The PDK used here is ASAP7 with modified .lib files: the timing, capacitance and power values were changed, while the .lef, .gds and wire RC files are unchanged. All results below are for the modified .lib, and differ from what the original PDK gives.

<file path="config.mk">
export PLATFORM = asap7
export DESIGN_NAME = ldr_bridge
export DESIGN_NICKNAME = d
export VERILOG_FILES = /design/src/rtl/ldr_bridge_pkg.sv /design/src/rtl/ldr_fifo.sv /design/src/rtl/ldr_bridge.sv
export SDC_FILE = /design/constraint.sdc
export NUM_CORES = 1
export LEC_CHECK = 0
export BUFFER_PORTS_ARGS = -buffer_cell BUFx2_ASAP7_75t_R
export CAP_MARGIN = 20
export CORE_AREA = 1.5 1.5 18.7 22.4
export CORNER = TC
export CTS_BUF_LIST = BUFx4_ASAP7_75t_R
export CTS_CLUSTER_DIAMETER = 15
export DETAILED_ROUTE_END_ITERATION = 6
export DIE_AREA = 0 0 20.2 23.9
export GPL_TIMING_DRIVEN = 0
export PLACE_DENSITY = 0.79
export SLEW_MARGIN = 5
export SYNTH_ARGS = -nofsm -noshare
export SYNTH_HDL_FRONTEND = slang
export SYNTH_SLANG_ARGS = --single-unit
export TC_NLDM_LIB_FILES = /design/modified/asap7sc7p5t_AO_RVT_TT_nldm_211120.lib /design/modified/asap7sc7p5t_INVBUF_RVT_TT_nldm_220122.lib /design/modified/asap7sc7p5t_OA_RVT_TT_nldm_211120.lib /design/modified/asap7sc7p5t_SIMPLE_RVT_TT_nldm_211120.lib /design/modified/asap7sc7p5t_SEQ_RVT_TT_nldm_220123.lib
</file>
<file path="constraint.sdc">
# times in ps, capacitances in fF
create_clock -name clk_sys -period 360 [get_ports clk_sys]
set_clock_uncertainty 5 [all_clocks]
set_input_delay 72 -clock clk_sys [delete_from_list [all_inputs] [get_ports clk_sys]]
set_output_delay 72 -clock clk_sys [all_outputs]
set_load 2 [all_outputs]
</file>
<file path="src/rtl/ldr_bridge_pkg.sv">
// Shared types and constants for the HPS ioctl -> X68K loader bridge.
package ldr_bridge_pkg;

  localparam int unsigned LDR_ADDR_W   = 20;
  localparam int unsigned IOCTL_ADDR_W = 25;
  localparam int unsigned LDR_DATA_W   = 8;
  localparam int unsigned LDR_ENTRY_W  = LDR_ADDR_W + LDR_DATA_W;

  typedef enum logic [2:0] {
    ST_IDLE  = 3'd0,
    ST_LOAD  = 3'd1,
    ST_ISSUE = 3'd2,
    ST_DRAIN = 3'd3,
    ST_DONE  = 3'd4
  } ldr_state_t;

  // One queued loader write: target byte address plus byte data.
  typedef struct packed {
    logic [LDR_ADDR_W-1:0] addr;
    logic [LDR_DATA_W-1:0] data;
  } ldr_entry_t;

  // States in which the loader owns the core bus and accepts bytes.
  function automatic logic ldr_is_active(input ldr_state_t st);
    return (st == ST_LOAD) || (st == ST_ISSUE) || (st == ST_DRAIN);
  endfunction

endpackage

</file>
<file path="src/rtl/ldr_fifo.sv">
// Single-clock first-word-fallthrough FIFO; power-of-two depth, wrapping pointers.
module ldr_fifo #(
  parameter int unsigned DEPTH = 8,
  parameter int unsigned W     = 28
) (
  input  logic                       clk,
  input  logic                       rst_n,
  input  logic                       i_push,
  input  logic                       i_pop,
  input  logic [W-1:0]               i_wdata,
  output logic [W-1:0]               o_rdata_c,
  output logic [$clog2(DEPTH):0]     o_count,
  output logic                       o_full,
  output logic                       o_empty
);

  localparam int unsigned PTR_W = $clog2(DEPTH);
  localparam int unsigned CNT_W = PTR_W + 1;

  logic [W-1:0]     r_mem [DEPTH];
  logic [PTR_W-1:0] r_wr_ptr;
  logic [PTR_W-1:0] r_rd_ptr;
  logic [CNT_W-1:0] r_count;
  logic             r_full;
  logic             r_empty;

  logic             w_do_push;
  logic             w_do_pop;
  logic [CNT_W-1:0] w_cnt_nxt;

  // A push into a full FIFO is only accepted when a pop frees a slot in the same cycle.
  assign w_do_pop  = i_pop & ~r_empty;
  assign w_do_push = i_push & (~r_full | w_do_pop);
  assign w_cnt_nxt = r_count + CNT_W'(w_do_push) - CNT_W'(w_do_pop);

  // Storage array; contents are don't-care while empty, so no reset.
  always_ff @(posedge clk) begin
    if (w_do_push) begin
      r_mem[r_wr_ptr] <= i_wdata;
    end
  end

  // Pointers, occupancy and registered flags.
  always_ff @(posedge clk or negedge rst_n) begin
    if (!rst_n) begin
      r_wr_ptr <= '0;
      r_rd_ptr <= '0;
      r_count  <= '0;
      r_full   <= 1'b0;
      r_empty  <= 1'b1;
    end else begin
      if (w_do_push) r_wr_ptr <= r_wr_ptr + PTR_W'(1);
      if (w_do_pop)  r_rd_ptr <= r_rd_ptr + PTR_W'(1);
      r_count <= w_cnt_nxt;
      r_full  <= (w_cnt_nxt == CNT_W'(DEPTH));
      r_empty <= (w_cnt_nxt == '0);
    end
  end

  assign o_rdata_c = r_mem[r_rd_ptr];
  assign o_count   = r_count;
  assign o_full    = r_full;
  assign o_empty   = r_empty;

endmodule

</file>
<file path="src/rtl/ldr_bridge.sv">
// Buffered bridge from the hps_io ioctl download stream to the X68K loader port.
// Optional: define LDR_BRIDGE_CHECKSUM_EN to add the ldr_sum byte-sum output.
module ldr_bridge
  import ldr_bridge_pkg::*;
#(
  parameter int unsigned FIFO_DEPTH  = 8,
  parameter int unsigned WAIT_LEVEL  = 6,
  parameter logic [7:0]  ROM_INDEX   = 8'h00,
  parameter int unsigned ACK_TIMEOUT = 65535
) (
  input  logic                    clk_sys,
  input  logic                    reset_n,
  input  logic                    ioctl_download,
  input  logic [7:0]              ioctl_index,
  input  logic                    ioctl_wr,
  input  logic [IOCTL_ADDR_W-1:0] ioctl_addr,
  input  logic [7:0]              ioctl_dout,
  output logic                    ioctl_wait,
  output logic                    ldr_aen,
  output logic [LDR_ADDR_W-1:0]   ldr_addr,
  output logic [7:0]              ldr_wdat,
  output logic                    ldr_wr,
  input  logic                    ldr_ack,
  output logic                    ldr_done,
  output logic                    ldr_error
`ifdef LDR_BRIDGE_CHECKSUM_EN
  ,
  output logic [15:0]             ldr_sum
`endif
);

  localparam int unsigned CNT_W = $clog2(FIFO_DEPTH) + 1;
  localparam int unsigned TMO_W = $clog2(ACK_TIMEOUT + 1);
  localparam logic [CNT_W-1:0] WAIT_LVL = CNT_W'(WAIT_LEVEL);
  localparam logic [TMO_W-1:0] TMO_LAST = TMO_W'(ACK_TIMEOUT - 1);

  ldr_state_t r_state;
  ldr_state_t w_state_nxt;

  logic                    r_dl_q;
  logic                    r_ack_q;
  logic                    r_wait;
  logic                    r_aen;
  logic [LDR_ADDR_W-1:0]   r_addr;
  logic [7:0]              r_wdat;
  logic                    r_wr;
  logic                    r_done;
  logic                    r_err;
  logic [TMO_W-1:0]        r_tmo;

  logic                    w_dl_rise;
  logic                    w_ack_rise;
  logic                    w_idx_ok;
  logic                    w_in_range;
  logic                    w_push_req;
  logic                    w_push;
  logic                    w_overflow;
  logic                    w_overrange;
  logic                    w_can_issue;
  logic                    w_pop;
  logic                    w_release;
  logic                    w_tmo_hit;

  logic [CNT_W-1:0]        w_fifo_count;
  logic                    w_fifo_full;
  logic                    w_fifo_empty;
  logic [LDR_ENTRY_W-1:0]  w_fifo_rdata;
  ldr_entry_t              w_head;
  ldr_entry_t              w_push_entry;

  assign w_dl_rise  = ioctl_download & ~r_dl_q;
  assign w_ack_rise = ldr_ack & ~r_ack_q;
  assign w_idx_ok   = (ioctl_index == ROM_INDEX);
  assign w_in_range = (ioctl_addr[IOCTL_ADDR_W-1:LDR_ADDR_W] == '0);

  // Byte acceptance: overrange bytes and pushes into a full, non-popping FIFO are dropped.
  assign w_push_req  = ioctl_wr & w_idx_ok & ldr_is_active(r_state);
  assign w_overrange = w_push_req & ~w_in_range;
  assign w_push      = w_push_req & w_in_range & (~w_fifo_full | w_pop);
  assign w_overflow  = w_push_req & w_in_range & w_fifo_full & ~w_pop;

  // Ack must have been low for two cycles, guaranteeing a gap between issues.
  assign w_can_issue = ~w_fifo_empty & ~ldr_ack & ~r_ack_q;

  assign w_push_entry = {ioctl_addr[LDR_ADDR_W-1:0], ioctl_dout};
  assign w_head       = ldr_entry_t'(w_fifo_rdata);

  ldr_fifo #(
    .DEPTH (FIFO_DEPTH),
    .W     (LDR_ENTRY_W)
  ) u_fifo (
    .clk       (clk_sys),
    .rst_n     (reset_n),
    .i_push    (w_push),
    .i_pop     (w_pop),
    .i_wdata   (w_push_entry),
    .o_rdata_c (w_fifo_rdata),
    .o_count   (w_fifo_count),
    .o_full    (w_fifo_full),
    .o_empty   (w_fifo_empty)
  );

  // State register.
  always_ff @(posedge clk_sys or negedge reset_n) begin
    if (!reset_n) begin
      r_state <= ST_IDLE;
    end else begin
      r_state <= w_state_nxt;
    end
  end

  // Next-state logic and per-cycle handshake strobes.
  always_comb begin
    w_state_nxt = r_state;
    w_pop       = 1'b0;
    w_release   = 1'b0;
    w_tmo_hit   = 1'b0;
    case (r_state)
      ST_IDLE: begin
        if (w_dl_rise && w_idx_ok) w_state_nxt = ST_LOAD;
      end
      ST_LOAD: begin
        if (w_can_issue) begin
          w_pop       = 1'b1;
          w_state_nxt = ST_ISSUE;
        end else if (!ioctl_download) begin
          w_state_nxt = ST_DRAIN;
        end
      end
      ST_ISSUE: begin
        if (w_ack_rise || (r_tmo == TMO_LAST)) begin
          w_release   = 1'b1;
          w_tmo_hit   = ~w_ack_rise;
          w_state_nxt = ioctl_download ? ST_LOAD : ST_DRAIN;
        end
      end
      ST_DRAIN: begin
        if (w_can_issue) begin
          w_pop       = 1'b1;
          w_state_nxt = ST_ISSUE;
        end else if (w_fifo_empty && !r_wr) begin
          w_state_nxt = ST_DONE;
        end
      end
      ST_DONE: begin
        w_state_nxt = ST_DONE;
      end
      default: begin
        w_state_nxt = ST_IDLE;
      end
    endcase
  end

  // Registered outputs, loader write register and ack timeout counter.
  always_ff @(posedge clk_sys or negedge reset_n) begin
    if (!reset_n) begin
      r_dl_q  <= 1'b0;
      r_ack_q <= 1'b0;
      r_wait  <= 1'b0;
      r_aen   <= 1'b0;
      r_addr  <= '0;
      r_wdat  <= '0;
      r_wr    <= 1'b0;
      r_done  <= 1'b0;
      r_err   <= 1'b0;
      r_tmo   <= '0;
    end else begin
      r_dl_q  <= ioctl_download;
      r_ack_q <= ldr_ack;
      r_wait  <= (w_fifo_count >= WAIT_LVL);
      r_aen   <= ldr_is_active(w_state_nxt);
      r_done  <= (w_state_nxt == ST_DONE);
      if (w_pop) begin
        r_addr <= w_head.addr;
        r_wdat <= w_head.data;
        r_wr   <= 1'b1;
        r_tmo  <= '0;
      end else begin
        if (w_release)           r_wr  <= 1'b0;
        if (r_state == ST_ISSUE) r_tmo <= r_tmo + TMO_W'(1);
      end
      if (w_overflow || w_overrange || w_tmo_hit) r_err <= 1'b1;
    end
  end

`ifdef LDR_BRIDGE_CHECKSUM_EN
  logic [15:0] r_sum;

  // Running sum of acknowledged bytes, restarted with each accepted download.
  always_ff @(posedge clk_sys or negedge reset_n) begin
    if (!reset_n) begin
      r_sum <= '0;
    end else if ((r_state == ST_IDLE) && (w_state_nxt == ST_LOAD)) begin
      r_sum <= '0;
    end else if ((r_state == ST_ISSUE) && w_ack_rise) begin
      r_sum <= r_sum + 16'(r_wdat);
    end
  end

  assign ldr_sum = r_sum;
`endif

  assign ioctl_wait = r_wait;
  assign ldr_aen    = r_aen;
  assign ldr_addr   = r_addr;
  assign ldr_wdat   = r_wdat;
  assign ldr_wr     = r_wr;
  assign ldr_done   = r_done;
  assign ldr_error  = r_err;

endmodule

</file>
<file path="asap7_excerpts/config.mk">
# Excerpt of asap7/config.mk
# The design's config.mk overrides what is set with ?=.
export DONT_USE_CELLS          = *x1p*_ASAP7* *xp*_ASAP7*
export DONT_USE_CELLS          += SDF* ICG*
export IO_PLACER_H             ?= M4
export IO_PLACER_V             ?= M5
export MIN_ROUTING_LAYER       ?= M2
export MIN_CLK_ROUTING_LAYER   ?= M4
export MAX_ROUTING_LAYER       ?= M7
</file>
<file path="asap7_excerpts/tech.lef">
# Excerpt of asap7/lef/asap7_tech_1x_201209.lef
LAYER M2
  TYPE ROUTING ;
  DIRECTION HORIZONTAL ;
  WIDTH 0.018 ;
  PITCH 0.045 0.036 ;
END M2
LAYER M3
  TYPE ROUTING ;
  DIRECTION VERTICAL ;
  PITCH 0.036 ;
  WIDTH 0.018 ;
END M3
LAYER M4
  TYPE ROUTING ;
  DIRECTION HORIZONTAL ;
  PITCH 0.048 ;
  WIDTH 0.024 ;
END M4
LAYER M5
  TYPE ROUTING ;
  DIRECTION VERTICAL ;
  PITCH 0.048 ;
  WIDTH 0.024 ;
END M5
LAYER M6
  TYPE ROUTING ;
  DIRECTION HORIZONTAL ;
  PITCH 0.064 ;
  WIDTH 0.032 ;
END M6
LAYER M7
  TYPE ROUTING ;
  DIRECTION VERTICAL ;
  PITCH 0.064 ;
  WIDTH 0.032 ;
  TYPE ROUTING ;
  DIRECTION VERTICAL ;
END M7
# Excerpt of asap7/lef/asap7sc7p5t_28_R_1x_220121a.lef
SITE asap7sc7p5t
  CLASS CORE ;
  SIZE 0.054 BY 0.270 ;
END asap7sc7p5t
</file>
<file path="asap7_excerpts/setRC.tcl">
# Excerpt of asap7/setRC.tcl
# Resistance in kohm and capacitance in fF, per um of wire. Final timing uses extracted values instead.
set_layer_rc -layer M2 -resistance 4.62311E-02 -capacitance 1.84542E-01
set_layer_rc -layer M3 -resistance 3.63251E-02 -capacitance 1.53955E-01
set_layer_rc -layer M4 -resistance 2.03083E-02 -capacitance 1.89434E-01
set_layer_rc -layer M5 -resistance 1.93005E-02 -capacitance 1.71593E-01
set_layer_rc -layer M6 -resistance 1.18619E-02 -capacitance 1.76146E-01
set_layer_rc -layer M7 -resistance 1.25311E-02 -capacitance 1.47030E-01
set_wire_rc -signal -resistance 3.23151E-02 -capacitance 1.73323E-01
set_wire_rc -clock -resistance 5.13971E-02 -capacitance 1.44549E-01
</file>
<file path="asap7_excerpts/modified/cells.lib">
/* modified .lib (not the original values) */
/* Excerpt of the modified library that the flow read. It holds, for a selection of cell families,
   the type with the most instances after synthesis of run 1. It also covers part of the worst setup
   path after synthesis of run 1. Delay tables are given for some arcs of that path, cut to the rows
   and columns near its slews and loads. Where several tables fit an arc's edges, the slowest sets
   its delay; tables that set no delay on this path are left out. Further tables are examples, with
   their first few index points only. Units and nominal conditions, the same in each file, are given
   once. Other cells, attributes and tables are omitted. */
/* /design/modified/asap7sc7p5t_AO_RVT_TT_nldm_211120.lib (modified) */
library (asap7sc7p5t_AO_RVT_TT_nldm_211120) {
  delay_model : table_lookup;
  capacitive_load_unit (1,ff);
  leakage_power_unit : "1pW";
  time_unit : "1ps";
  voltage_unit : "1V";
  nom_voltage : 0.7;
  lu_table_template (delay_template_7x7_x1) {
    variable_1 : input_net_transition;
    variable_2 : total_output_net_capacitance;
  }
  cell (AO211x2_ASAP7_75t_R) {
    area : 0.23328;
    pin (Y) {
      direction : output;
      function : "(A1 * A2) + (B) + (C)";
      timing () {
        related_pin : "C";
        timing_sense : positive_unate;
        timing_type : combinational;
        when : "(A1 * !A2 * !B)";
        cell_fall (delay_template_7x7_x1) {
          index_1 ("10, 20, 40");
          index_2 ("1.44, 2.88, 5.76");
          values ( \
            "20.0786, 22.9884, 27.8069", \
            "22.5468, 25.4498, 30.2628", \
            "26.8866, 29.8402, 34.7383" \
          );
        }
      }
    }
    pin (A1) {
      direction : input;
      capacitance : 0.687536;
      rise_capacitance : 0.676191;
      fall_capacitance : 0.687536;
    }
    pin (A2) {
      direction : input;
      capacitance : 0.647816;
      rise_capacitance : 0.642043;
      fall_capacitance : 0.647816;
    }
    pin (B) {
      direction : input;
      capacitance : 0.623302;
      rise_capacitance : 0.612891;
      fall_capacitance : 0.623302;
    }
    pin (C) {
      direction : input;
      capacitance : 0.6535;
      rise_capacitance : 0.6535;
      fall_capacitance : 0.652115;
    }
  }
  cell (AO21x1_ASAP7_75t_R) {
    area : 0.08748;
    leakage_power () {
      value : 141.96;
    }
    pin (Y) {
      direction : output;
      function : "(A1 * A2) + (B)";
    }
    pin (A1) {
      direction : input;
      capacitance : 0.422579;
      rise_capacitance : 0.422579;
      fall_capacitance : 0.416084;
    }
    pin (A2) {
      direction : input;
      capacitance : 0.433215;
      rise_capacitance : 0.433215;
      fall_capacitance : 0.432904;
    }
    pin (B) {
      direction : input;
      capacitance : 0.43376;
      rise_capacitance : 0.429028;
      fall_capacitance : 0.43376;
    }
  }
}
/* /design/modified/asap7sc7p5t_INVBUF_RVT_TT_nldm_220122.lib (modified) */
library (asap7sc7p5t_INVBUF_RVT_TT_nldm_211120) {
  lu_table_template (delay_template_7x7_x1) {
    variable_1 : input_net_transition;
    variable_2 : total_output_net_capacitance;
  }
  cell (BUFx2_ASAP7_75t_R) {
    area : 0.0729;
    leakage_power () {
      value : 252.388;
    }
    pin (Y) {
      direction : output;
      function : "A";
    }
    pin (A) {
      direction : input;
      capacitance : 0.395366;
      rise_capacitance : 0.395366;
      fall_capacitance : 0.39533;
    }
  }
  cell (BUFx6f_ASAP7_75t_R) {
    area : 0.1458;
    pin (Y) {
      direction : output;
      function : "A";
      timing () {
        related_pin : "A";
        timing_sense : positive_unate;
        timing_type : combinational;
        cell_fall (delay_template_7x7_x1) {
          index_1 ("10, 20, 40");
          index_2 ("2.88, 5.76, 11.52, 23.04");
          values ( \
            "19.6312, 22.1292, 26.311, 33.7719", \
            "23.599, 26.0616, 30.2438, 37.6869", \
            "30.2738, 32.8586, 37.1861, 44.6903" \
          );
        }
      }
    }
    pin (A) {
      direction : input;
      capacitance : 0.890124;
      rise_capacitance : 0.889251;
      fall_capacitance : 0.890124;
    }
  }
  cell (INVx1_ASAP7_75t_R) {
    area : 0.04374;
    leakage_power () {
      value : 64.4601;
    }
    pin (Y) {
      direction : output;
      function : "!A";
      timing () {
        related_pin : "A";
        timing_sense : negative_unate;
        timing_type : combinational;
        cell_rise (delay_template_7x7_x1) {
          index_1 ("5, 10, 20");
          index_2 ("0.72, 1.44, 2.88");
          values ( \
            "4.76593, 6.79046, 10.7471", \
            "6.00256, 8.01497, 11.9459", \
            "7.99931, 10.5353, 14.6036" \
          );
        }
      }
    }
    pin (A) {
      direction : input;
      capacitance : 0.52074;
      rise_capacitance : 0.52074;
      fall_capacitance : 0.520503;
    }
  }
}
/* /design/modified/asap7sc7p5t_OA_RVT_TT_nldm_211120.lib (modified) */
library (asap7sc7p5t_OA_RVT_TT_nldm_211120) {
  lu_table_template (delay_template_7x7_x1) {
    variable_1 : input_net_transition;
    variable_2 : total_output_net_capacitance;
  }
  power_lut_template (power_template_7x7_x1) {
    variable_1 : input_transition_time;
    variable_2 : total_output_net_capacitance;
  }
  cell (OA21x2_ASAP7_75t_R) {
    area : 0.10206;
    leakage_power () {
      value : 213.386;
    }
    pin (Y) {
      direction : output;
      function : "(A1 * B) + (A2 * B)";
      timing () {
        related_pin : "B";
        timing_sense : positive_unate;
        timing_type : combinational;
        when : "(A1 * !A2)";
        cell_rise (delay_template_7x7_x1) {
          index_1 ("5, 10, 20, 40");
          index_2 ("1.44, 2.88");
          values ( \
            "21.139, 24.7064", \
            "22.2553, 25.821", \
            "24.4754, 28.0354", \
            "28.4163, 32.0196" \
          );
        }
      }
      internal_power () {
        related_pin : "B";
        when : "(!A1 * A2)";
        rise_power (power_template_7x7_x1) {
          index_1 ("5, 10, 20");
          index_2 ("1.44, 2.88");
          values ( \
            "0.113277, 0.118751", \
            "0.110862, 0.116171", \
            "0.108133, 0.110591" \
          );
        }
      }
    }
    pin (A1) {
      direction : input;
      capacitance : 0.465935;
      rise_capacitance : 0.459602;
      fall_capacitance : 0.465935;
    }
    pin (A2) {
      direction : input;
      capacitance : 0.491308;
      rise_capacitance : 0.490496;
      fall_capacitance : 0.491308;
    }
    pin (B) {
      direction : input;
      capacitance : 0.481029;
      rise_capacitance : 0.481029;
      fall_capacitance : 0.474693;
    }
  }
}
/* /design/modified/asap7sc7p5t_SIMPLE_RVT_TT_nldm_211120.lib (modified) */
library (asap7sc7p5t_SIMPLE_RVT_TT_nldm_211120) {
  lu_table_template (delay_template_7x7_x1) {
    variable_1 : input_net_transition;
    variable_2 : total_output_net_capacitance;
  }
  power_lut_template (power_template_7x7_x1) {
    variable_1 : input_transition_time;
    variable_2 : total_output_net_capacitance;
  }
  cell (AND2x2_ASAP7_75t_R) {
    area : 0.08748;
    leakage_power () {
      value : 209.7;
    }
    pin (Y) {
      direction : output;
      function : "(A * B)";
      timing () {
        related_pin : "A";
        timing_sense : positive_unate;
        timing_type : combinational;
        cell_rise (delay_template_7x7_x1) {
          index_1 ("5, 10");
          index_2 ("1.44, 2.88, 5.76");
          values ( \
            "22.3686, 26.4934, 33.6598", \
            "23.763, 27.8753, 35.0692" \
          );
        }
      }
    }
    pin (A) {
      direction : input;
      capacitance : 0.352828;
      rise_capacitance : 0.352828;
      fall_capacitance : 0.343175;
    }
    pin (B) {
      direction : input;
      capacitance : 0.384215;
      rise_capacitance : 0.383998;
      fall_capacitance : 0.384215;
    }
  }
  cell (FAx1_ASAP7_75t_R) {
    area : 0.20412;
    leakage_power () {
      value : 260.992;
    }
    pin (CON) {
      direction : output;
      function : "(!A * !B) + (!A * !CI) + (!B * !CI)";
      timing () {
        related_pin : "A";
        timing_sense : negative_unate;
        timing_type : combinational;
        cell_rise (delay_template_7x7_x1) {
          index_1 ("5, 10, 20");
          index_2 ("0.72, 1.44");
          values ( \
            "13.9891, 18.0927", \
            "15.1543, 19.2972", \
            "17.2394, 21.377" \
          );
        }
      }
    }
    pin (SN) {
      direction : output;
      function : "(A * B * !CI) + (A * !B * CI) + (!A * B * CI) + (!A * !B * !CI)";
    }
    pin (A) {
      direction : input;
      capacitance : 2.00966;
      rise_capacitance : 2.00562;
      fall_capacitance : 2.00966;
    }
    pin (B) {
      direction : input;
      capacitance : 2.19638;
      rise_capacitance : 2.19545;
      fall_capacitance : 2.19638;
    }
    pin (CI) {
      direction : input;
      capacitance : 1.64391;
      rise_capacitance : 1.64153;
      fall_capacitance : 1.64391;
    }
  }
  cell (NAND2x1_ASAP7_75t_R) {
    area : 0.08748;
    leakage_power () {
      value : 172.435;
    }
    pin (Y) {
      direction : output;
      function : "(!A) + (!B)";
      timing () {
        related_pin : "B";
        timing_sense : negative_unate;
        timing_type : combinational;
        cell_rise (delay_template_7x7_x1) {
          index_1 ("5, 10, 20");
          index_2 ("0.72, 1.44");
          values ( \
            "7.49291, 10.2195", \
            "9.04418, 11.7201", \
            "11.8445, 14.9341" \
          );
        }
      }
      internal_power () {
        related_pin : "B";
        rise_power (power_template_7x7_x1) {
          index_1 ("5, 10");
          index_2 ("0.72, 1.44");
          values ( \
            "0.178383, 0.185479", \
            "0.171366, 0.176925" \
          );
        }
      }
    }
    pin (A) {
      direction : input;
      capacitance : 0.732735;
      rise_capacitance : 0.732735;
      fall_capacitance : 0.705939;
    }
    pin (B) {
      direction : input;
      capacitance : 0.732845;
      rise_capacitance : 0.731744;
      fall_capacitance : 0.732845;
    }
  }
  cell (NOR2x1_ASAP7_75t_R) {
    area : 0.08748;
    leakage_power () {
      value : 110.785;
    }
    pin (Y) {
      direction : output;
      function : "(!A * !B)";
      timing () {
        related_pin : "A";
        timing_sense : negative_unate;
        timing_type : combinational;
        cell_rise (delay_template_7x7_x1) {
          index_1 ("5, 10");
          index_2 ("0.72, 1.44");
          values ( \
            "10.0658, 13.1087", \
            "11.6966, 14.7635" \
          );
        }
      }
    }
    pin (A) {
      direction : input;
      capacitance : 0.931265;
      rise_capacitance : 0.896281;
      fall_capacitance : 0.931265;
    }
    pin (B) {
      direction : input;
      capacitance : 0.945977;
      rise_capacitance : 0.945977;
      fall_capacitance : 0.94368;
    }
  }
  cell (OR3x1_ASAP7_75t_R) {
    area : 0.08748;
    leakage_power () {
      value : 191.646;
    }
    pin (Y) {
      direction : output;
      function : "(A) + (B) + (C)";
    }
    pin (A) {
      direction : input;
      capacitance : 0.597424;
      rise_capacitance : 0.597424;
      fall_capacitance : 0.595306;
    }
    pin (B) {
      direction : input;
      capacitance : 0.558593;
      rise_capacitance : 0.54716;
      fall_capacitance : 0.558593;
    }
    pin (C) {
      direction : input;
      capacitance : 0.558881;
      rise_capacitance : 0.546383;
      fall_capacitance : 0.558881;
    }
  }
  cell (OR4x1_ASAP7_75t_R) {
    area : 0.10206;
    pin (Y) {
      direction : output;
      function : "(A) + (B) + (C) + (D)";
      timing () {
        related_pin : "D";
        timing_sense : positive_unate;
        timing_type : combinational;
        cell_fall (delay_template_7x7_x1) {
          index_1 ("5, 10, 20");
          index_2 ("0.72, 1.44, 2.88");
          values ( \
            "35.9405, 39.9299, 46.3968", \
            "36.9309, 40.9079, 47.3739", \
            "38.758, 42.7555, 49.2208" \
          );
        }
      }
    }
    pin (A) {
      direction : input;
      capacitance : 0.602137;
      rise_capacitance : 0.602137;
      fall_capacitance : 0.598423;
    }
    pin (B) {
      direction : input;
      capacitance : 0.557374;
      rise_capacitance : 0.546485;
      fall_capacitance : 0.557374;
    }
    pin (C) {
      direction : input;
      capacitance : 0.553255;
      rise_capacitance : 0.542399;
      fall_capacitance : 0.553255;
    }
    pin (D) {
      direction : input;
      capacitance : 0.572904;
      rise_capacitance : 0.56034;
      fall_capacitance : 0.572904;
    }
  }
  cell (TIEHIx1_ASAP7_75t_R) {
    area : 0.04374;
    leakage_power () {
      value : 1.42047;
    }
    pin (H) {
      direction : output;
      function : "1";
    }
  }
  cell (XOR2x2_ASAP7_75t_R) {
    area : 0.16038;
    leakage_power () {
      value : 287.154;
    }
    pin (Y) {
      direction : output;
      function : "(A * !B) + (!A * B)";
      timing () {
        related_pin : "A";
        timing_sense : positive_unate;
        timing_type : combinational;
        when : "!B";
        cell_rise (delay_template_7x7_x1) {
          index_1 ("5, 10");
          index_2 ("1.44, 2.88, 5.76");
          values ( \
            "15.6782, 18.3371, 22.8941", \
            "16.4992, 19.1563, 23.7133" \
          );
        }
      }
    }
    pin (A) {
      direction : input;
      capacitance : 0.73667;
      rise_capacitance : 0.671318;
      fall_capacitance : 0.73667;
    }
    pin (B) {
      direction : input;
      capacitance : 0.777625;
      rise_capacitance : 0.777625;
      fall_capacitance : 0.77147;
    }
  }
}
/* /design/modified/asap7sc7p5t_SEQ_RVT_TT_nldm_220123.lib (modified) */
library (asap7sc7p5t_SEQ_RVT_TT_nldm_220123) {
  lu_table_template (delay_template_7x7) {
    variable_1 : input_net_transition;
    variable_2 : total_output_net_capacitance;
  }
  power_lut_template (passive_power_template_7x1) {
    variable_1 : input_transition_time;
  }
  cell (DFFHQNx1_ASAP7_75t_R) {
    area : 0.2916;
    leakage_power () {
      value : 326.227;
    }
    pin (QN) {
      direction : output;
      function : "IQN";
      timing () {
        related_pin : "CLK";
        timing_sense : non_unate;
        timing_type : rising_edge;
        cell_rise (delay_template_7x7) {
          index_1 ("5, 10");
          index_2 ("0.72, 1.44");
          values ( \
            "37.0396, 40.8892", \
            "38.4029, 42.2569" \
          );
        }
      }
    }
    pin (CLK) {
      direction : input;
      capacitance : 0.417768;
      rise_capacitance : 0.417531;
      fall_capacitance : 0.417768;
      internal_power () {
        when : "(!D * !QN)";
        fall_power (passive_power_template_7x1) {
          index_1 ("5, 10, 20");
          values ( \
            "0.367256, 0.365059, 0.361284" \
          );
        }
      }
    }
    pin (D) {
      direction : input;
      capacitance : 0.491763;
      rise_capacitance : 0.491763;
      fall_capacitance : 0.489021;
    }
    ff (IQN,IQNN) {
      clocked_on : "CLK";
      next_state : "!D";
    }
  }
}
</file>
# results with the modified .lib
### Word level (Yosys, flattened, before mapping)

Memories as Yosys holds them, arrays and structs flattened. A register that Yosys moved wholly into a read port is not among the register bits.
Index checks and enable logic that the tools add are counted.

| cells by class | value |
|---|---|
| equal/unequal tests | 10 |
| shifts and indexed selects | 0 |
| $mul | 0 |
| bitwise logic cells | 23 |
| div/mod/pow operators | 0 |
| add/sub/neg operators | 5 |
| $lt $le $gt $ge | 1 |
| reductions and logical operators | 18 |
| mux-type cells | 20 |

Operators by type and width:

| operator | count |
|---|---|
| $mux 16 | 2 |
| $mux 3 | 6 |
| $add 16x1->16 const B | 1 |
| $eq 16x16->1 const B | 1 |
| $pmux 3 s5 | 1 |
| $and 1x1->1 | 13 |
| $eq 3x2->1 const B | 4 |
| $mux 1 | 10 |
| $logic_not 8->1 | 1 |
| $not 1->1 | 8 |
| $logic_or 1x1->1 | 7 |
| $add 3x1->3 const B | 2 |
| $eq 3x1->1 const B | 2 |
| $eq 3x3->1 const B | 2 |
| $logic_not 5->1 | 1 |
| $add 4x1->4 | 1 |
| $eq 4x4->1 const B | 1 |
| $ge 4x3->1 const B | 1 |
| $logic_not 4->1 | 1 |
| $reduce_bool 2->1 | 2 |
| $sub 4x1->4 | 1 |
| $logic_not 3->1 | 1 |
| $logic_and 1x1->1 | 2 |
| $logic_not 1->1 | 2 |
| other kinds (3) | 4 |

| word-level totals | value |
|---|---|
| output and inout bits | 33 |
| bits in latches | 0 |
| logic and storage cells | 92 |
| bits in registers | 38 |
| bits in writable memories | 224 |
| memories | 1 |
| memory bits (read-only) | 0 |

Memories:

| memory | depth | width | read ports | clocked after Yosys merged registers in | write ports | RTL line | source |
|---|---|---|---|---|---|---|---|
| u_fifo.r_mem | 8 | 28 | 1 | 1 | 1 | ldr_fifo.sv:20 | `logic [W-1:0] r_mem [DEPTH];` |

### Depth between registers and ports, before layout

Gate-level depths: netlist of run 1.

| depth | value |
|---|---|
| word-level depth | 11 |
| mapped depth | 10 |
| depth with buffers taken out | 10 |

### Modules after synthesis

Synthesis of run 1 repeated with hierarchy kept, for this count alone.

| second synthesis, totals | value |
|---|---|
| cells, all modules | 1719 |
| area total of the unflattened synthesis | 224.576 sq um |

By module, submodules not included:

| module | area an instance (sq um) | cells an instance | instances |
|---|---|---|---|
| ldr_fifo | 185.210 | 1428 | 1 |
| ldr_bridge | 39.366 | 291 | 1 |

### Worst setup path before layout of run 1

Ideal clock, no wire load.

| timing path | value |
|---|---|
| path kind | input to register |
| start | input ioctl_index[1] |
| end | memory u_fifo.r_mem[4][15] |
| stages on the path | 9 |
| path buffers | 3 |
| arrival | 329.7 ps |
| library setup time | 13.2 ps |
| setup slack | 12.1 ps |
| cell sequence | OR4x1 OR5x1 AO211x2 BUFx6f OR4x1 BUFx6f BUFx6f NAND2x1 OA21x2 |

| between the ends | value |
|---|---|
| word-level cells in the longest chain between the ends | 8 |

RTL lines:

| item | RTL line | source |
|---|---|---|
| start: declaration | ldr_bridge.sv:14 | `input logic [7:0] ioctl_index,` |
| $logic_not 8->1 | ldr_bridge.sv:73 | `assign w_idx_ok = (ioctl_index == ROM_INDEX);` |
| $and 1x1->1 (2 in a row) | ldr_bridge.sv:77 | `assign w_push_req = ioctl_wr & w_idx_ok & ldr_is_active(r_state);` |
| $and 1x1->1 (2 in a row) | ldr_bridge.sv:79 | `assign w_push = w_push_req & w_in_range & (~w_fifo_full \| w_pop);` |
| $and 1x1->1 | ldr_fifo.sv:33 | `assign w_do_push = i_push & (~r_full \| w_do_pop);` |
| $mux 1 | ldr_fifo.sv:38 | `if (w_do_push) begin` |
| $mux 1 (implied by the code) | ldr_fifo.sv:39 | `r_mem[r_wr_ptr] <= i_wdata;` |
| end: declaration | ldr_fifo.sv:20 |  |

No other way between the ends.

### Final worst setup path of run 1

| timing path | value |
|---|---|
| start | register r_state[0] |
| end | memory u_fifo.r_mem[3][20] |

| between the ends | value |
|---|---|
| word-level cells in the longest chain between the ends | 9 |
| elaborated cells between the ends (all ways) | 16 |

RTL lines:

| item | RTL line | source |
|---|---|---|
| start: declaration | ldr_bridge.sv:37 | `ldr_state_t r_state;` |
| start signal: assignment | ldr_bridge.sv:108 | `r_state <= w_state_nxt;` |
| $eq 3x1->1 / $eq 3x2->1 (equally long branches) | ldr_bridge_pkg.sv:25, ldr_bridge.sv:118 |  |
| $logic_or 1x1->1 (2 in a row) | ldr_bridge_pkg.sv:25 | `return (st == ST_LOAD) \|\| (st == ST_ISSUE) \|\| (st == ST_DRAIN);` |
| $and 1x1->1 | ldr_bridge.sv:77 |  |
| $and 1x1->1 (2 in a row) | ldr_bridge.sv:79 |  |
| $and 1x1->1 * | ldr_fifo.sv:33 |  |
| $mux 1 * | ldr_fifo.sv:38 |  |
| $mux 1 (implied by the code) * | ldr_fifo.sv:39 |  |

Mark *: on every way between the ends. The rest lies on a longest branch, timed or not.

### Cells and area after synthesis of run 1, for the excerpt's cell types

Instances and area:

| cell type | count | total area (sq um) |
|---|---|---|
| NAND2x1 | 298 | 26.069 |
| OA21x2 | 225 | 22.964 |
| DFFHQNx1 | 224 | 65.318 |
| INVx1 | 163 | 7.130 |
| BUFx2 | 112 | 8.165 |
| AND2x2 | 64 | 5.599 |
| AO21x1 | 62 | 5.424 |
| OR3x1 | 42 | 3.674 |
| OR4x1 | 20 | 2.041 |
| BUFx6f | 14 | 2.041 |
| XOR2x2 | 7 | 1.123 |
| NOR2x1 | 6 | 0.525 |
| AO211x2 | 1 | 0.233 |
| FAx1 | 1 | 0.204 |
| TIEHIx1 | 1 | 0.044 |
| other types (16) | 277 | 49.237 |
| all cells | 1517 | 199.790 |

### Slew, load and delay along the worst setup path after synthesis of run 1

Ideal clock, no wire load.

| launch | value |
|---|---|
| path kind | input to register |
| arrival at the input port | 72.0 ps |

Arc by arc:

| cell type | pins | edge in and out | input slew (ps) | output load (fF) | cell delay (ps) | output arrival (ps) |
|---|---|---|---|---|---|---|
| OR4x1 | D->Y | fall->fall | 0.0 | 0.99 | 36.5 | 108.5 |
| OR5x1 | C->Y | fall->fall | 15.7 | 1.97 | 51.5 | 159.9 |
| AO211x2 | C->Y | fall->fall | 24.8 | 2.04 | 24.8 | 184.7 |
| BUFx6f | A->Y | fall->fall | 10.8 | 5.93 | 22.6 | 207.3 |
| OR4x1 | D->Y | fall->fall | 12.7 | 1.29 | 40.6 | 247.9 |
| BUFx6f | A->Y | fall->fall | 17.7 | 7.95 | 26.8 | 274.6 |
| BUFx6f | A->Y | fall->fall | 15.3 | 7.33 | 25.4 | 300.0 |
| NAND2x1 | B->Y | fall->rise | 14.5 | 0.48 | 9.4 | 309.3 |
| OA21x2 | B->Y | rise->rise | 12.2 | 0.49 | 20.4 | 329.7 |

| at the end point | value |
|---|---|
| arrival | 329.7 ps |
| data required time | 341.8 ps |
| setup slack | 12.1 ps |

# results with the modified .lib
==> results.cfg, run 1 <==
[setup_path]
cp_slowest_stage_delay_ps = 47
r2r-start = r_state[0]$_DFF_PN0_
cp.arrival_ps = 441
critPathMostFrequentCell = BUFx6f
r2r_cells = 10
end_kind = flop
cp-start-kind = flop
cp_slowest_cell = DFFASRHQNx1
crit_fanout = 10
criticalPathCategory = flop to flop
critPathLaunch = r_state[0]$_DFF_PN0_
path_cells = BUFx6f, AND2x2, OR5x1, AO211x2, BUFx6f, OR4x1, BUFx6f, BUFx6f, NAND2x1, OA21x2
worst_ep_required_time_ps = 450

[cells_and_area]
layout_commonest_cell = NAND2x1
register_area_sq_um = 90.0
final_area_sq_um = 224
final_core_util_pct = 63.7
antenna_cells = 0
multi_input_area_sq_um = 89.8
nFillCells = 1922
syn2layout_area_growth_pct = 12.4
fin_nets = 1782
final_cell_mix = 298 x NAND2x1, 225 x OA21x2, 224 x DFFHQNx1
drive_above_1_share_pct = 42.8

[synthesis]
synth.distinct_cells = 31
synthCells = 1517
yosys_warnings = 1
yosys_register_bits = 289
synthAdderAreaFrac_pct = 0.102
yosysSeqAreaShare_pct = 45.0
syn_avg_cell_area_sq_um = 0.132
synthFlopType = DFFHQNx1
synth-simple-area-share_pct = 20.3
netlist_area_sq_um = 200
synth-compound-area-share_pct = 23.5
synth_xor_xnor_area_share_pct = 1.04
synthArstFlopShare_pct = 22.5
synth_comb_area_leader = compound AO/OA/AOI/OAI gates

[cts]
clk_latency_ps = 108
cts_sinks = 289
cts_max_level = 2
clk_pin_slew_ps = 17
cts_tree = done
numCtsBuffers = 59
max-clock-path-buffers = 3
root_buffer = BUFx4

[sta]
max_slew_margin_pct = 75.8
hold_viol = 0
setup_viol = 0
rsz0062_at_grt = no
period_minus_slack_ps = 352
tightest_slew_ps = 77.6
max_freq_mhz = 2840
holdWs_ps = 10.5
maxSlewViolCount = 0
fin_crit_sh_pct = 97.7

[placement]
globalplace.congestion = 0.588
io_buffers = 50
dp_hpwl_um = 2910
placed_cell_area_sq_um = 211

[pwr]
power_density_nw_per_um2 = 9240
leakagePower_nw = 332
ir_worst_vdd_v = 0.00541

[grt]
grt_pass1_wl_um = 6560
grt_pass1_vias = 12645
grt_usage_pct = 10.6
grt-ovfl-total = 0
grt_start_max_net_pins = 28

[worst_hold_path]
hold_path_depth = 3
hold_path.class = primary input to flop
hp-start = ioctl_download

[floorplanning]
io_pins = 79
num_rows = 76
coreArea_sq_um = 352
die_h_um = 23.9
die_area_sq_um = 483
start_util_pct = 56.7
die_width_um = 20.2

[drt]
first_iter_violations = 271
postRouteWirelength_um = 4250
viasPerCell = 7.13
ant_nets = 0
first_pass_iters = 3
avgRoutedWirePerCell_um = 2.21
dr_total_vias = 13736
drc = 0

[outcome]
status = complete, no violations

[run]
cap_violations = 0
[worst max-delay path: cells and delay by family (launching register included)]
family          cells  cell delay, ps
simple gates        4             125
buf+inv             4             106
compound gates      2              48
flops               1              47
[synth_stat cells, drive strengths merged (3+ instances only)]
| cell type | n | area share [%] |
|---|---|---|
| DFFHQN | 224 | 33 |
| DFFASRHQN | 65 | 12 |
| INV | 163 | 3.6 |
| XOR2 | 7 | 0.56 |
| OA21 | 225 | 11 |
| AND5 | 3 | 0.18 |
| OR2 | 8 | 0.35 |
| OA211 | 113 | 6.6 |
| AND2 | 64 | 2.8 |
| NAND2 | 298 | 13 |
| OR4 | 20 | 1.0 |
| XNOR2 | 6 | 0.48 |
| AOI21 | 4 | 0.23 |
| BUF | 148 | 6.4 |
| OAI21 | 36 | 2.1 |
| OR5 | 3 | 0.18 |
| OR3 | 42 | 1.8 |
| AO21 | 62 | 2.7 |
| AND3 | 12 | 0.53 |
| NOR2 | 6 | 0.26 |
[layer usage]
| layer | global-route usage (%) | wire (um) | up-vias | part of all wire [%] |
|---|---|---|---|---|
| M3 | 23.1 | 2150 | 755 | 51 |
| M4 | 2.32 | 384 | 113 | 9.0 |
| M2 | 23.4 | 1590 | 7546 | 37 |
| M7 | 0 | 0 | - | 0 |
| M6 | 0 | 0 | 0 | 0 |
| M5 | 2.45 | 128 | 0 | 3.0 |
| M1 | - | - | 5322 | - |
[registers in the layout, indices dropped and copies added, names as in the netlist, 2 cells and up]
| register | count |
|---|---|
| u_fifo.r_rd_ptr | 3 |
| r_tmo | 16 |
| u_fifo.r_wr_ptr | 3 |
| r_state | 2 |
| u_fifo.o_count | 4 |
| ldr_addr | 20 |
| ldr_wdat | 8 |
| u_fifo.r_mem | 224 |
[area by class of cell]
type / instances / share of cell area, %
flip-flops and latches: 289 / 40.1
clock inverters: 9 / 0.208
repair buffers: 93 / 3.28
clock buffers: 92 / 4.18
multi-input cells: 916 / 40.0
inverters: 163 / 3.18
tie cells: 65 / 1.27
well taps: 152 / 1.97
plain buffers: 148 / 5.82
[what timing repair did]
| action | 4_1_cts | 5_1_grt |
|---|---|---|
| pin swaps | 1 | 0 |
| setup endpoints to repair | 2 | 28 |
| hold endpoints to repair | 241 | 5 |
| resized for setup | 0 | 2 |
| hold buffers | 34 | 1 |
| setup buffers | 0 | 6 |
[power by group]
group	switching, mW	internal (mW)
registers	0.0573	0.670
logic	0.482	0.287
clock network	0.310	0.268
[stage by stage]
step | instances | TNS [ps] | total power, mW | setup WS, ps
detailed placement | 1785 | -4737 | 1.51 | -35.1
global placement | 1783 | -4467 | 1.50 | -33.5
floorplan | 1581 | 0 | 1.31 | 12.1
global route | 1927 | 0 | 2.16 | 0.834
CTS | 1920 | 0 | 2.08 | 7.46
finish | 1927 | 0 | 2.08 | 8.34
[cells by family after synthesis]
logic type	count (synthesis)
AND/OR/NAND/NOR	458
AO/OA/AOI/OAI	444
buffers and inverters	311
flip-flops	289
XOR/XNOR	13
adder cells (fa/ha/maj)	1
other	1
[worst paths after layout]
| path | to | slack [ps] |
|---|---|---|
| min in group asynchronous | ldr_addr[16]$_DFFE_PN0P_ | 22 |
| max | u_fifo.r_mem[3][20]$_DFFE_PP_ | 8 |
| max in group asynchronous | ldr_wdat[1]$_DFFE_PN0P_ | 271 |
| min reg2reg | ioctl_wait$_DFF_PN0_ | 37 |
| min | r_dl_q$_DFF_PN0_ | 11 |
| max reg2reg | u_fifo.r_mem[3][20]$_DFFE_PP_ | 8 |
No activity file was read; power rests on OpenSTA's default activity.
==> inputs of run 2 (changes only) <==
--- a/config.mk
+++ b/config.mk
@@ -5,16 +5,16 @@
 export SDC_FILE = /design/constraint.sdc
 export NUM_CORES = 1
 export LEC_CHECK = 0
-export BUFFER_PORTS_ARGS = -buffer_cell BUFx2_ASAP7_75t_R
 export CAP_MARGIN = 20
-export CORE_AREA = 1.5 1.5 18.7 22.4
+export CORE_AREA = 1.5 1.5 18.4 22
 export CORNER = TC
 export CTS_BUF_LIST = BUFx4_ASAP7_75t_R
 export CTS_CLUSTER_DIAMETER = 15
 export DETAILED_ROUTE_END_ITERATION = 6
-export DIE_AREA = 0 0 20.2 23.9
+export DIE_AREA = 0 0 19.9 23.5
+export DONT_BUFFER_PORTS = 1
 export GPL_TIMING_DRIVEN = 0
-export PLACE_DENSITY = 0.79
+export PLACE_DENSITY = 0.8
 export SLEW_MARGIN = 5
 export SYNTH_ARGS = -nofsm -noshare
 export SYNTH_HDL_FRONTEND = slang
# results with the modified .lib
==> results.cfg, run 2 (synthesis results as in run 1) <==
[grt]
grt_pass1_wl_um = 6540
grt_usage_pct = 10.9
grt-ovfl-total = 0
grt_start_max_net_pins = 58
grt_pass1_vias = 12548

[cells_and_area]
final_core_util_pct = 65.2
layout_commonest_cell = NAND2x1
fin_nets = 1757
drive_above_1_share_pct = 42.2
antenna_cells = 0
largest_register_ffs = 224
syn2layout_area_growth_pct = 11.4
top_register = u_fifo.r_mem
final_cell_mix = 297 x NAND2x1, 225 x OA21x2, 224 x DFFHQNx1
final_area_sq_um = 223

[drt]
avgRoutedWirePerCell_um = 2.28
drc = 0
first_iter_violations = 274
postRouteWirelength_um = 4310
viasPerCell = 7.25
first_pass_iters = 4
ant_nets = 0
dr_total_vias = 13743

[sta]
tightest_slew_ps = 116
max_freq_mhz = 2820
maxSlewViolCount = 0
max_slew_margin_pct = 63.8
hold_viol = 0
rsz0062_at_grt = yes
setup_viol = 0
fin_crit_sh_pct = 98.5
fin_setup_tns_ps = 0
period_minus_slack_ps = 355

[floorplanning]
die_h_um = 23.5
num_rows = 75
die_area_sq_um = 468
start_util_pct = 58.6
die_width_um = 19.9
coreArea_sq_um = 341
io_pins = 79

[worst_hold_path]
hold_path_end = ldr_aen$_DFF_PN0_
hold_path.class = primary input to flop
hold_path_depth = 3
hp-start = ldr_ack

[setup_path]
critPathMostFrequentCell = BUFx6f
reg2reg_to = u_fifo.r_mem[3][11]$_DFFE_PP_
crit_fanout = 10
ff2ff_setup_slack_ps = 5
r2r_cells = 9
end_kind = flop
crit_family = simple AND/OR/NAND/NOR gates
cp_slowest_stage_delay_ps = 53
cp-start-kind = flop
criticalPathCategory = flop to flop
path_cells = BUFx6f, AND2x2, OR5x1, AO211x2, BUFx6f, OR4x1, BUFx6f, BUFx3, OA21x2
cp_num_buf_inv = 4
worst_ep_required_time_ps = 454
cp_slowest_cell = OR5x1
cp.arrival_ps = 449
r2r-start = r_state[1]$_DFF_PN0_

[cts]
numCtsBuffers = 57
cts_sinks = 289
cts_tree = done
clk_latency_ps = 107
clk_pin_slew_ps = 17
root_buffer = BUFx4
max-clock-path-buffers = 3
cts_max_level = 2

[placement]
io_buffers = 0
dp_hpwl_um = 2860
globalplace.congestion = 0.592
placed_cell_area_sq_um = 207

[pwr]
clkPwrFrac_pct = 27.7
power_density_nw_per_um2 = 9180
ir_worst_vdd_v = 0.00402
leakagePower_nw = 333
sequentialPowerShare_pct = 35.5
p_comb_share_pct = 36.8
p_int_mw = 1.20
p_sw_share_pct = 41.1
total_power_mw = 2.04
switching_power_mw = 0.839

[outcome]
status = complete, no violations

[run]
cap_violations = 0
==> run 2: cell count changes in the layout (fill, tap and decap cells not counted), moves of 2 or more <==
cell     change
INVx1        -6
BUFx3       +22
INVx3        -2
BUFx16f      -2
BUFx2       -45
==> run 2: routing by layer <==
metal	vias up	GRT usage (%)	wire length, um
M5	0	2.10	110
M4	133	2.33	453
M7	-	0	0
M3	831	23.6	2200
M2	7512	24.8	1540
M6	0	0	0
M1	5267	-	-
==> run 2: worst reg2reg max path, stage delays in order (launching register included) <==
cell	delay [ps]
DFFASRHQNx1	46
BUFx6f	24
AND2x2	25
OR5x1	53
AO211x2	27
BUFx6f	24
OR4x1	48
BUFx6f	29
BUFx3	37
OA21x2	32
==> run 2: what timing repair did <==
item                                   CTS  global route
pin swaps                                1             2
hold buffers                            38             1
cloned                                   0             2
setup buffers                            0            29
setup endpoints to repair                8            38
endpoints found under the hold margin  289             1
==> run 2: worst max-delay path by stage <==
stage                              start                       endpoint  slack [ps]  depth (start not counted)
finish              r_state[1]$_DFF_PN0_  u_fifo.r_mem[3][11]$_DFFE_PP_           5                          9
global route        r_state[0]$_DFF_PN0_   u_fifo.r_mem[3][9]$_DFFE_PP_          -3                         10
CTS                 r_state[1]$_DFF_PN0_  u_fifo.r_mem[5][19]$_DFFE_PP_           7                         10
detailed placement        ioctl_index[1]  u_fifo.r_mem[5][19]$_DFFE_PP_         -16                          9
global placement          ioctl_index[1]  u_fifo.r_mem[5][18]$_DFFE_PP_         -15                          9
floorplan                 ioctl_index[1]  u_fifo.r_mem[4][15]$_DFFE_PP_          12                          9
==> run 2: cell type report <==
cell class / count / area [sq um]
fill: 1798 / 119
sequential: 289 / 90.0
multi-input combinational: 916 / 89.9
buffer: 148 / 13.2
clock buffer: 92 / 9.39
inverter: 163 / 7.13
timing repair buffer: 70 / 5.63
tap: 150 / 4.37
tie: 65 / 2.84
clock inverter: 2 / 0.117
==> run 2: power by group through the flow <==
stage          clock network, mW  logic (mW)  registers, mW
6_report                   0.567       0.751          0.725
2_1_floorplan                  0       0.577          0.736
5_1_grt                    0.605       0.789          0.730
4_1_cts                    0.567       0.733          0.726
3_5_place_dp                   0       0.722          0.745
3_3_place_gp                   0       0.717          0.743
==> run 2: stage by stage <==
step | worst slack [ps] | cells | hold WS [ps]
final | 5.23 | 1895 | 9.79
after global routing | -3.02 | 1895 | 0.807
after CTS | 6.69 | 1863 | 2.43
after detailed placement | -15.7 | 1731 | 39.3
after global placement | -14.8 | 1731 | 39.0
after floorplan | 12.1 | 1581 | 37.8
==> inputs of run 3 (changes only) <==
--- a/config.mk
+++ b/config.mk
@@ -6,15 +6,17 @@
 export NUM_CORES = 1
 export LEC_CHECK = 0
 export CAP_MARGIN = 20
-export CORE_AREA = 1.5 1.5 18.4 22
+export CELL_PAD_IN_SITES_DETAIL_PLACEMENT = 1
+export CELL_PAD_IN_SITES_GLOBAL_PLACEMENT = 2
+export CORE_AREA = 1.5 1.5 22.1 26.3
 export CORNER = TC
 export CTS_BUF_LIST = BUFx4_ASAP7_75t_R
 export CTS_CLUSTER_DIAMETER = 15
 export DETAILED_ROUTE_END_ITERATION = 6
-export DIE_AREA = 0 0 19.9 23.5
+export DIE_AREA = 0 0 23.6 27.8
 export DONT_BUFFER_PORTS = 1
 export GPL_TIMING_DRIVEN = 0
-export PLACE_DENSITY = 0.8
+export PLACE_DENSITY_LB_ADDON = 0.1
 export SLEW_MARGIN = 5
 export SYNTH_ARGS = -nofsm -noshare
 export SYNTH_HDL_FRONTEND = slang
# results with the modified .lib
==> results.cfg, run 3 (synthesis results as in run 1) <==
[outcome]
status = complete, no violations

[cells_and_area]
antenna_cells = 0
largest_register_ffs = 224
final_cell_mix = 298 x NAND2x1, 225 x OA21x2, 224 x DFFHQNx1
layout_commonest_cell = NAND2x1
drive_above_1_share_pct = 42.0
syn2layout_area_growth_pct = 11.7
fin_nets = 1743
final_area_sq_um = 223
top_register = u_fifo.r_mem

[cts]
max-clock-path-buffers = 3
clk_latency_ps = 107
cts_sinks = 289
root_buffer = BUFx4
clk_pin_slew_ps = 16
cts_tree = done
numCtsBuffers = 66
cts_max_level = 3

[drt]
first_pass_iters = 4
postRouteWirelength_um = 5030
ant_nets = 0
m2_length_um = 2090
avgRoutedWirePerCell_um = 2.62
wl_m3_um = 2540
m4_length_um = 265
first_iter_violations = 164
maxUsedRoutingLayer = M5
drc = 0
dr_total_vias = 13481
viasPerCell = 7.01

[setup_path]
worst_ep_required_time_ps = 449
cp_slowest_cell = DFFASRHQNx1
path_cells = BUFx6f, AND2x4, OR5x1, AO211x2, BUFx6f, OR4x1, BUFx6f, BUFx12f, NAND2x1, OA21x2
crit_fanout = 10
cp.depth = 10
cp_slowest_stage_delay_ps = 46
r2r_cells = 10
crit_family = simple AND/OR/NAND/NOR gates
criticalPathCategory = flop to flop
cp.arrival_ps = 440
end_kind = flop
critPathMostFrequentCell = BUFx6f
cp_num_buf_inv = 4
cp-start-kind = flop

[pwr]
p_comb_share_pct = 35.5
switching_power_mw = 0.877
leakagePower_nw = 329
p_int_mw = 1.24
ir_worst_vdd_v = 0.00271
p_sw_share_pct = 41.4
power_density_nw_per_um2 = 9480
sequentialPowerShare_pct = 34.3
clkPwrFrac_pct = 30.2

[floorplanning]
die_width_um = 23.6
io_pins = 79
num_rows = 91
die_h_um = 27.8
coreArea_sq_um = 506
die_area_sq_um = 656
start_util_pct = 39.5

[sta]
hold_viol = 0
max_slew_margin_pct = 27.3
rsz0062_at_grt = no
period_minus_slack_ps = 351
fin_crit_sh_pct = 97.5
holdWs_ps = 12.5
max_freq_mhz = 2850
maxSlewViolCount = 0
setup_viol = 0
tightest_slew_ps = 233

[run]
cap_violations = 0

[placement]
dp_hpwl_um = 3370
globalplace.congestion = 0.558
io_buffers = 0
placed_cell_area_sq_um = 208

[grt]
grt_start_max_net_pins = 48
grt_pass1_vias = 13077
grt_pass1_wl_um = 7510
grt_usage_pct = 9.27
grt-ovfl-total = 0

[worst_hold_path]
hold_path.class = primary input to flop
hold_path_depth = 3
==> run 3: changes by cell type in the layout (fill, tap and decap cells not counted) <==
cell	before	now
INVx2	2	7
NAND2x1	297	298
BUFx3	46	23
NAND2x2	1	0
AND2x4	0	1
AND2x2	64	63
BUFx4	92	106
==> run 3: area by class of cell <==
class	instances	area, sq um
flip-flops and latches	289	90.0
fillers	3237	282
plain buffers	148	13.2
multi-input cells	916	89.9
clock inverters	7	0.408
repair buffers	47	3.62
well taps	182	5.31
inverters	163	7.13
clock buffers	106	10.8
tie cells	65	2.84
==> run 3: layer usage <==
layer,vias to the layer above,track usage (%)
M7,-,0
M2,7675,20.6
M3,420,19.9
M1,5249,-
M5,0,2.34
M4,137,2.09
M6,0,0
==> run 3: per-stage QoR <==
stage	cells	worst slack [ps]	utilization, %	total power, mW	TNS [ps]
2_1_floorplan	1581	12.1	-	1.31	0
3_3_place_gp	1763	-24.1	41.1	1.49	-2500
3_5_place_dp	1763	-25.7	41.1	1.50	-2574
4_1_cts	1916	3.52	43.9	2.14	0
5_1_grt	1923	0.329	44.1	2.23	0
6_report	1923	9.17	44.1	2.12	0
==> run 3: repair_timing <==
action,CTS,global route
hold buffers,39,2
endpoints found under the hold margin,296,3
endpoints found under the setup margin,116,39
pin swaps,1,0
setup buffers,1,5
==> run 3: worst paths after layout <==
| path | start | slack [ps] | endpoint |
|---|---|---|---|
| max in group asynchronous | reset_n | 191 | ldr_wdat[0]$_DFFE_PN0P_ |
| setup / recovery | r_state[1]$_DFF_PN0_ | 9 | u_fifo.r_mem[5][19]$_DFFE_PP_ |
| hold / removal | ioctl_download | 13 | r_dl_q$_DFF_PN0_ |
| hold reg to reg | u_fifo.o_count[3]$_DFF_PN0_ | 39 | ioctl_wait$_DFF_PN0_ |
| min in group asynchronous | reset_n | 23 | u_fifo.o_empty$_DFF_PN1_ |
| setup reg to reg | r_state[1]$_DFF_PN0_ | 9 | u_fifo.r_mem[5][19]$_DFFE_PP_ |
==> run 3: worst register-to-register path: cells and delay by family, from the launching register on <==
kind	cells	stage delay, ps
AO/OA/AOI/OAI	2	48
AND/OR/NAND/NOR	4	129
flip-flops	1	46
buffers and inverters	4	112
==> run 3: power by group through the flow <==
stage          combinational, mW  clock [mW]  sequential (mW)
3_5_place_dp               0.749           0            0.746
2_1_floorplan              0.577           0            0.736
4_1_cts                    0.761       0.650            0.727
3_3_place_gp               0.748           0            0.745
5_1_grt                    0.805       0.690            0.732
6_report                   0.752       0.638            0.727
